==> src/rtl/mips_cpu_pkg.sv <==
// Shared types for the MIPS CPU slice: opcodes, core control states and the
// memory arbiter's state and grant encodings.
package mips_cpu_pkg;

    localparam int ADDR_W = 32;
    localparam int DATA_W = 32;
    localparam int BE_W   = 4;

    // Primary opcode field, instruction bits [31:26].
    typedef enum logic [5:0] {
        OP_RTYPE  = 6'h00,
        OP_REGIMM = 6'h01,
        OP_J      = 6'h02,
        OP_JAL    = 6'h03,
        OP_BEQ    = 6'h04,
        OP_BNE    = 6'h05,
        OP_ADDIU  = 6'h09,
        OP_SLTI   = 6'h0A,
        OP_ANDI   = 6'h0C,
        OP_ORI    = 6'h0D,
        OP_LUI    = 6'h0F,
        OP_LW     = 6'h23,
        OP_SW     = 6'h2B
    } opcode_t;

    // Multi-cycle core control states.
    typedef enum logic [2:0] {
        CPU_FETCH     = 3'd0,
        CPU_DECODE    = 3'd1,
        CPU_EXECUTE   = 3'd2,
        CPU_MEMORY    = 3'd3,
        CPU_WRITEBACK = 3'd4
    } cpu_state_t;

    // Memory arbiter states: waiting for a request, transfer on the bus,
    // and the single cycle that carries the completion pulse.
    typedef enum logic [1:0] {
        IDLE = 2'd0,
        BUS  = 2'd1,
        DONE = 2'd2
    } arb_state_t;

    // Which requester owns the bus transfer.
    typedef enum logic {
        INSTR = 1'b0,
        DATA  = 1'b1
    } grant_t;

    // Byte address to word address; the low two bits are simply discarded.
    function automatic logic [ADDR_W-1:0] word_align(input logic [ADDR_W-1:0] addr);
        return addr & 32'hFFFF_FFFC;
    endfunction

endpackage

==> src/rtl/mips_mem_arbiter.sv <==
// Round-robin arbiter sharing one Avalon-style memory port between the
// instruction-fetch path and the load/store path. Every output is a register.
module mips_mem_arbiter
    import mips_cpu_pkg::*;
(
    input  logic              clk,
    input  logic              rst,

    input  logic              instr_req,
    input  logic [ADDR_W-1:0] instr_addr,
    output logic [DATA_W-1:0] instr_rdata,
    output logic              instr_done,

    input  logic              data_req,
    input  logic              data_we,
    input  logic [ADDR_W-1:0] data_addr,
    input  logic [DATA_W-1:0] data_wdata,
    input  logic [BE_W-1:0]   data_byteenable,
    output logic [DATA_W-1:0] data_rdata,
    output logic              data_done,

    output logic [ADDR_W-1:0] address,
    output logic              read,
    output logic              write,
    output logic [DATA_W-1:0] writedata,
    output logic [BE_W-1:0]   byteenable,
    input  logic              waitrequest,
    input  logic [DATA_W-1:0] readdata,

    output logic              busy
);

    arb_state_t        state;
    arb_state_t        state_next;
    grant_t            grant;
    grant_t            grant_next;
    grant_t            last_grant;
    grant_t            last_grant_next;
    grant_t            winner;

    logic [ADDR_W-1:0] address_next;
    logic              read_next;
    logic              write_next;
    logic [DATA_W-1:0] writedata_next;
    logic [BE_W-1:0]   byteenable_next;
    logic [DATA_W-1:0] instr_rdata_next;
    logic [DATA_W-1:0] data_rdata_next;
    logic              instr_done_next;
    logic              data_done_next;
    logic              busy_next;

    // A lone requester always wins; under contention the one that did not
    // get the previous access goes next, so neither side can be starved.
    function automatic grant_t pick_grant(input logic   instr_pending,
                                          input logic   data_pending,
                                          input grant_t previous);
        grant_t result;
        if (instr_pending && data_pending) begin
            result = (previous == INSTR) ? DATA : INSTR;
        end else if (instr_pending) begin
            result = INSTR;
        end else begin
            result = DATA;
        end
        return result;
    endfunction

    // Next-state and next-output logic; every register holds unless a
    // state below says otherwise, and done pulses default low.
    always_comb begin
        state_next       = state;
        grant_next       = grant;
        last_grant_next  = last_grant;
        address_next     = address;
        read_next        = read;
        write_next       = write;
        writedata_next   = writedata;
        byteenable_next  = byteenable;
        instr_rdata_next = instr_rdata;
        data_rdata_next  = data_rdata;
        instr_done_next  = 1'b0;
        data_done_next   = 1'b0;
        winner           = pick_grant(instr_req, data_req, last_grant);

        case (state)
            IDLE: begin
                if (instr_req || data_req) begin
                    grant_next      = winner;
                    last_grant_next = winner;
                    state_next      = BUS;
                    if (winner == INSTR) begin
                        address_next    = word_align(instr_addr);
                        read_next       = 1'b1;
                        write_next      = 1'b0;
                        byteenable_next = 4'b1111;
                    end else begin
                        address_next    = word_align(data_addr);
                        read_next       = !data_we;
                        write_next      = data_we;
                        writedata_next  = data_wdata;
                        byteenable_next = data_byteenable;
                    end
                end
            end

            BUS: begin
                if (!waitrequest) begin
                    read_next  = 1'b0;
                    write_next = 1'b0;
                    state_next = DONE;
                    if (grant == INSTR) begin
                        instr_rdata_next = readdata;
                        instr_done_next  = 1'b1;
                    end else begin
                        data_rdata_next  = readdata;
                        data_done_next   = 1'b1;
                    end
                end
            end

            DONE: begin
                state_next = IDLE;
            end

            default: begin
                state_next = IDLE;
                read_next  = 1'b0;
                write_next = 1'b0;
            end
        endcase

        busy_next = (state_next != IDLE);
    end

    // State and output registers; reset abandons any transfer in flight
    // and suppresses its done pulse.
    always_ff @(posedge clk) begin
        if (rst) begin
            state       <= IDLE;
            grant       <= INSTR;
            last_grant  <= DATA;
            address     <= '0;
            read        <= 1'b0;
            write       <= 1'b0;
            writedata   <= '0;
            byteenable  <= '0;
            instr_rdata <= '0;
            data_rdata  <= '0;
            instr_done  <= 1'b0;
            data_done   <= 1'b0;
            busy        <= 1'b0;
        end else begin
            state       <= state_next;
            grant       <= grant_next;
            last_grant  <= last_grant_next;
            address     <= address_next;
            read        <= read_next;
            write       <= write_next;
            writedata   <= writedata_next;
            byteenable  <= byteenable_next;
            instr_rdata <= instr_rdata_next;
            data_rdata  <= data_rdata_next;
            instr_done  <= instr_done_next;
            data_done   <= data_done_next;
            busy        <= busy_next;
        end
    end

endmodule

==> config.mk <==
export PLATFORM = ihp-sg13g2
export DESIGN_NAME = mips_mem_arbiter
export DESIGN_NICKNAME = d
export VERILOG_FILES = /design/src/rtl/mips_cpu_pkg.sv /design/src/rtl/mips_mem_arbiter.sv
export SDC_FILE = /design/constraint.sdc
export NUM_CORES = 1
export LEC_CHECK = 0
export BUFFER_PORTS_ARGS = -buffer_cell sg13g2_buf_2
export CAP_MARGIN = 20
export CORE_ASPECT_RATIO = 1.75
export CORE_MARGIN = 18
export CORE_UTILIZATION = 50
export DETAILED_ROUTE_END_ITERATION = 10
export GPL_TIMING_DRIVEN = 1
export PLACE_DENSITY = 0.82
export SLEW_MARGIN = 5
export SYNTH_ARGS = -nofsm -noshare
export SYNTH_HDL_FRONTEND = slang
export SYNTH_SLANG_ARGS = --single-unit
==> constraint.sdc <==
create_clock -name clk -period 1 [get_ports clk]
set_input_delay 0.05 -clock clk [delete_from_list [all_inputs] [get_ports clk]]
set_output_delay 0.05 -clock clk [all_outputs]
set_load 0.02 [all_outputs]
==> run summary, run 1 <==
Status - finished with violations
Failing checks - max-fanout violations, negative setup slack
Share of Yosys cell area claimed by the top area cell type - 56.98%
Routed len/inst - 34.80 um
Pins Over Slew Limit - 0
Crit Path Class - reg -> reg
Mapped cell area - 0.01195 mm^2
Clock Latency Late Sink - 0.37 ns
Grt Metal4 use - 1.920%
Core area - 0.02327 mm^2
Clk sinks - 139
Fin area - 0.02079 mm^2
Number of unique standard cell types used by synthesis - 24
Die height - 240.5 um
Post-DP Area - 0.01584 mm^2
Relative slew margins - 89.18%
Grt peak-use layer - Metal2
Setup TNS - -3.814 ns
Synth top area cells - dfrbpq_1 57%, nand2_1 8.2%, a21oi_2 7.3%
Tap Cells - 0
PortBufs - 268
H-tree Lvls - 5
ANT nets after route - 0
Largest net degree at the start of global routing - 17
Worst-path maximum fanout - 6
GRT Metal3 Usage - 19.33%
Leakage - 419.2 nW
Clk root buf - buf_8
Post-route DRC - 0
Die area - 0.03677 mm^2
Total vias in the final route - 7955
Most frequent cell after synthesis - dfrbpq_1
First-pass GRT wire length - 60190 um
N_diodes - 0
Max Cap Violations - 0
GR Overflow Total - 0
Final Worst Setup Slack - -0.1358 ns
Vias in the first global route - 7542
TritonCTS clock tree - done
Final Hold Fails - 0
Syn avg cell area - 18.27 um^2
Main synth FF type - dfrbpq_1
Sequential-to-total area share from yosys stat - 56.98%
Share of cells above drive strength 1 - 44.46%
IO Count - 275
#FFs+latches synth - 139
Max IR drop VDD - 15710 uV
Clock buffer depth - 3
CTS Buf Count - 49
Crit path time final - 1.136 ns
Top cells by count, synth - 139 x dfrbpq_1, 135 x nand2_1, 76 x a21oi_1
Total power - 17.44 mW
GRT Total Usage - 14.90%
Area grow syn2layout - 73.93%
Worst Path Arrival - 1.37 ns
Final WL - 46180 um
HP Class - in -> reg
Metal2 Use GR - 40.93%
CP Data Required Time - 1.24 ns
Setup violations, final - 101
Post-synthesis instance total - 654
Gpl congestion - 0.5847
Antenna violations before repair - 0
1st-pass router iterations - 5
Power per cell area - 838.7 mW/mm^2
CP Launch Type - flip-flop
Hold Worst Slack - 0.06251 ns
Vias per cell - 5.995
Die width - 152.9 um
Core Util, Final - 89.33%
DR iter-0 viols - 864
Synthesis warning total - 1
Number of cell rows - 53
# nets final - 1456
Starting Density - 51.36%
Largest area contributor in the netlist - dfrbpq_1
CP Capture Type - flip-flop
Clock skew - 0.005880 ns
Fmax - 880.4 MHz
RSZ-0062 raised after global routing - yes
Slew @ Worst Pin - 0.2712 ns
Pins over their fanout limit - 1
Reg clk slew, reported paths - 0.03 ns
Share of the clock period used by the worst path after layout - 113.6%
DP HPWL - 23340 um
[path summary, 6_finish.rpt]
kind | from | depth (start not counted) | slack (ns) | endpoint
hold / removal | waitrequest | 5 | 0.06 | data_rdata[23]$_SDFFE_PP0P_
hold reg to reg | data_rdata[29]$_SDFFE_PP0P_ | 2 | 0.30 | data_rdata[29]$_SDFFE_PP0P_
setup reg to reg | last_grant$_SDFFE_PP1P_ | 6 | -0.14 | address[12]$_SDFFE_PP0P_
setup / recovery | last_grant$_SDFFE_PP1P_ | 6 | -0.14 | address[12]$_SDFFE_PP0P_
[kinds of logic after synthesis]
kind of cell | after synthesis | synth area share (%)
other cells | 2 | 0.1215
buf+inv | 65 | 6.164
flops | 139 | 56.98
simple gates | 216 | 15.45
compound gates | 232 | 21.28
[state kept, by name, summed over array words and instances, names as in the netlist]
name / flops
grant: 1
last_grant: 1
instr_rdata: 32
state: 2
writedata: 32
data_done: 1
instr_done: 1
data_rdata: 32
busy: 1
write: 1
byteenable: 4
address: 30
read: 1
[critical path: stages, from the launching register on]
cell and delay, ns:
dfrbpq_2 0.19, nand2b_2 0.13, nand2_2 0.15, buf_1 0.12
buf_1 0.12, o21ai_1 0.18, a21oi_2 0.12
[what timing repair did]
action,4_1_cts,5_1_grt
setup buffers,20,12
endpoints found under the hold margin,134,2
hold buffers,130,1
endpoints found under the setup margin,103,129
gates resized for setup,47,113
pin swaps,6,36
[per-stage QoR]
step / setup WS [ns] / std cells
finish: -0.1358 / 1327
detailed placement: -0.09576 / 1107
CTS: -0.01773 / 1316
global route: -0.1779 / 1327
global placement: -0.05398 / 1107
floorplan: 0.09315 / 793
[layout by cell type (no fill, tap or decap), types with 55 or more instances in the layout]
cell type      synthesis  final
o21ai_1               65     65
dfrbpq_1             139    136
tiehi                  1    139
nand2_2               61    101
a21oi_2               60     83
dlygate4sd3_1          0    131
buf_2                 18    284
buf_1                 20     55
nand2_1              135     95
buf_8                 11     72
[layout make-up]
type	count	area, um^2
Timing Repair Buffer	532	6677
Clock buffer	49	1504
Multi-Input combinational cell	448	4670
Tie cell	141	1023
Fill cell	555	2484
Clock inverter	11	59.88
Sequential cell	139	6815
Inverter	7	38.10
[power by group]
part           internal (mW)  switching, mW  total, mW
Sequential              7.94          0.151       8.09
Clock                   4.77           2.20       6.98
Combinational           1.13           1.24       2.37
[routing by layer]
layer   wire length (um)  share of wire (%)  up-vias
Metal5               259               0.56        -
Metal2             23230                 50     3856
Metal1                 -                  -     3506
Metal4              5133                 11       20
Metal3             17550                 38      573
No activity file was read; power rests on OpenSTA's default activity.
==> inputs of run 2 (changes only) <==
- SKIP_LAST_GASP: not set -> 1
==> run 2 against run 1 <==
Net effect: the flow still finishes with violations (max-fanout violations, negative setup slack); global-route usage decreased by 0.054 points; wire length shrank 1.8%; die area unchanged; clock power about the same; combinational power shrank 2%; power shrank 0.20%; final area decreased by 0.36%.
==> run summary, run 2 (synthesis gave the netlist of run 1 again) <==
Starting Density - 51.36%
Final Hold Fails - 0
CP Launch Type - flip-flop
Max IR drop VDD - 10740 uV
Post-route DRC - 0
Commonest non-fill, non-tap cell in the layout - buf_2
Clk sinks - 139
Crit path time final - 1.096 ns
Vias per cell - 5.950
Clock buffer depth - 3
Tap Cells - 0
Gpl congestion - 0.5847
# nets final - 1457
Number of cell rows - 53
Power per cell area - 840.1 mW/mm^2
Fmax - 912.4 MHz
Finished Layout Cells - 1328
Total vias in the final route - 7901
Placed insts - 1107
Routed len/inst - 34.15 um
Leakage - 418.4 nW
Hold Worst Slack - 0.07925 ns
Reg clk slew, reported paths - 0.03 ns
Vias in the first global route - 7500
Failing checks - max-fanout violations, negative setup slack
Terminus of the critical flop-to-flop path - address[7]$_SDFFE_PP0P_
Die height - 240.5 um
Max Cap Violations - 0
ANT nets after route - 0
CP Capture Type - flip-flop
Crit Path Class - reg -> reg
CTS Buf Count - 49
GR Overflow Total - 0
Fin area - 0.02071 mm^2
DP HPWL - 23340 um
PortBufs - 268
Pins Over Slew Limit - 0
First-pass GRT wire length - 59990 um
Worst Setup EP - address[7]$_SDFFE_PP0P_
N_diodes - 0
HP Class - in -> reg
Reg2reg path depth - 6
Antenna violations before repair - 0
Logic gate share of total power - 13.4%
Sw Pwr - 3.578 mW
RSZ-0062 raised after global routing - yes
Core area - 0.02327 mm^2
Die width - 152.9 um
GRT Total Usage - 14.85%
Slew @ Worst Pin - 0.2644 ns
Setup violations, final - 93
Share of the clock period used by the worst path after layout - 109.6%
Top flop regs - data_rdata x32, instr_rdata x32, writedata x32
Pins over their fanout limit - 1
Largest net degree at the start of global routing - 17
Final Worst Setup Slack - -0.09597 ns
Reg-to-Reg Start - state[0]$_SDFF_PP0_
Pint - 13.82 mW
1st-pass router iterations - 5
Status - finished with violations
Clk root buf - buf_8
Clock Latency Late Sink - 0.37 ns
Clock skew - 0.01188 ns
DR iter-0 viols - 758
Relative slew margins - 89.45%
TritonCTS clock tree - done
Clock power share - 40.1%
Worst Path Arrival - 1.32 ns
Crit. Startpoint - state[0]$_SDFF_PP0_
Reg-to-reg setup timing slack - -0.1 ns
Share of cells above drive strength 1 - 44.43%
Sw Ratio - 20.56%
Post-DP Area - 0.01584 mm^2
IO Count - 275
Setup TNS - -3.172 ns
Sequential power share - 46.5%
Area grow syn2layout - 73.31%
Final WL - 45350 um
Worst-path maximum fanout - 8
Most frequent cells in the layout - 288 x buf_2, 139 x tiehi, 136 x dfrbpq_1
Die area - 0.03677 mm^2
H-tree Lvls - 5
CP Data Required Time - 1.22 ns
Total power - 17.40 mW
## run 2: changes by cell type in the layout (fill, tap and decap cells not counted), moves of 2 or more
cell     previous run  this run
buf_4              13        11
buf_16             26        23
buf_8              72        75
a21oi_1            53        55
a21oi_2            83        81
buf_2             284       288
## run 2: area by class of cell
type	instances	area, um^2
flip-flops and latches	139	6815
repair buffers	533	6612
multi-input cells	448	4661
fillers	587	2558
clock buffers	49	1504
tie cells	141	1023
clock inverters	11	59.88
inverters	7	38.10
## run 2: worst max-delay path, cell delays in order (launching register included)
cell,delay (ns)
dfrbpq_2,0.20
nor2_2,0.10
nor2b_2,0.18
buf_8,0.13
buf_8,0.09
o21ai_1,0.13
a21oi_1,0.14
## run 2: timing repair
| item | CTS | global route |
|---|---|---|
| hold buffers | 130 | 1 |
| hold endpoints to repair | 134 | 2 |
| setup buffers | 20 | 12 |
| endpoints found under the setup margin | 103 | 129 |
| pin swaps | 6 | 37 |
| resized for setup | 42 | 111 |
## run 2: power groups by stage
stage / registers [mW] / clock network (mW) / logic [mW]
2_1_floorplan: 8.26 / 0 / 0.656
3_3_place_gp: 8.09 / 0 / 1.50
3_5_place_dp: 8.10 / 0 / 1.52
4_1_cts: 8.05 / 6.81 / 1.91
5_1_grt: 8.10 / 7.24 / 2.44
6_report: 8.09 / 6.98 / 2.33
## run 2: layer usage
layer	wire, um	share of wire [%]	track usage (%)	vias up
Metal5	201	0.44	0.3067	-
Metal4	4931	11	1.932	13
Metal3	17130	38	19.31	591
Metal2	23090	51	40.69	3789
Metal1	-	-	-	3508
## run 2: worst min-delay path by stage
| stage | end | from | slack [ns] | depth (start not counted) |
|---|---|---|---|---|
| after floorplan | state[1]$_SDFF_PP0_ | waitrequest | 0.11 | 1 |
| after global placement | writedata[27]$_SDFFE_PP0P_ | data_wdata[27] | 0.22 | 3 |
| after detailed placement | byteenable[1]$_SDFFE_PP0P_ | data_byteenable[1] | 0.23 | 3 |
| after CTS | data_rdata[3]$_SDFFE_PP0P_ | readdata[3] | -0.14 | 3 |
| after global routing | data_rdata[23]$_SDFFE_PP0P_ | waitrequest | 0.07 | 5 |
| final | data_rdata[23]$_SDFFE_PP0P_ | waitrequest | 0.08 | 5 |
## run 2: through the flow
| stage | util (%) | setup WS, ns |
|---|---|---|
| 6_report | 89.01 | -0.09597 |
| 5_1_grt | 89.01 | -0.2072 |
| 4_1_cts | 85.62 | -0.01773 |
| 3_5_place_dp | 68.05 | -0.09576 |
| 3_3_place_gp | 68.05 | -0.05398 |
| 2_1_floorplan | - | 0.09315 |
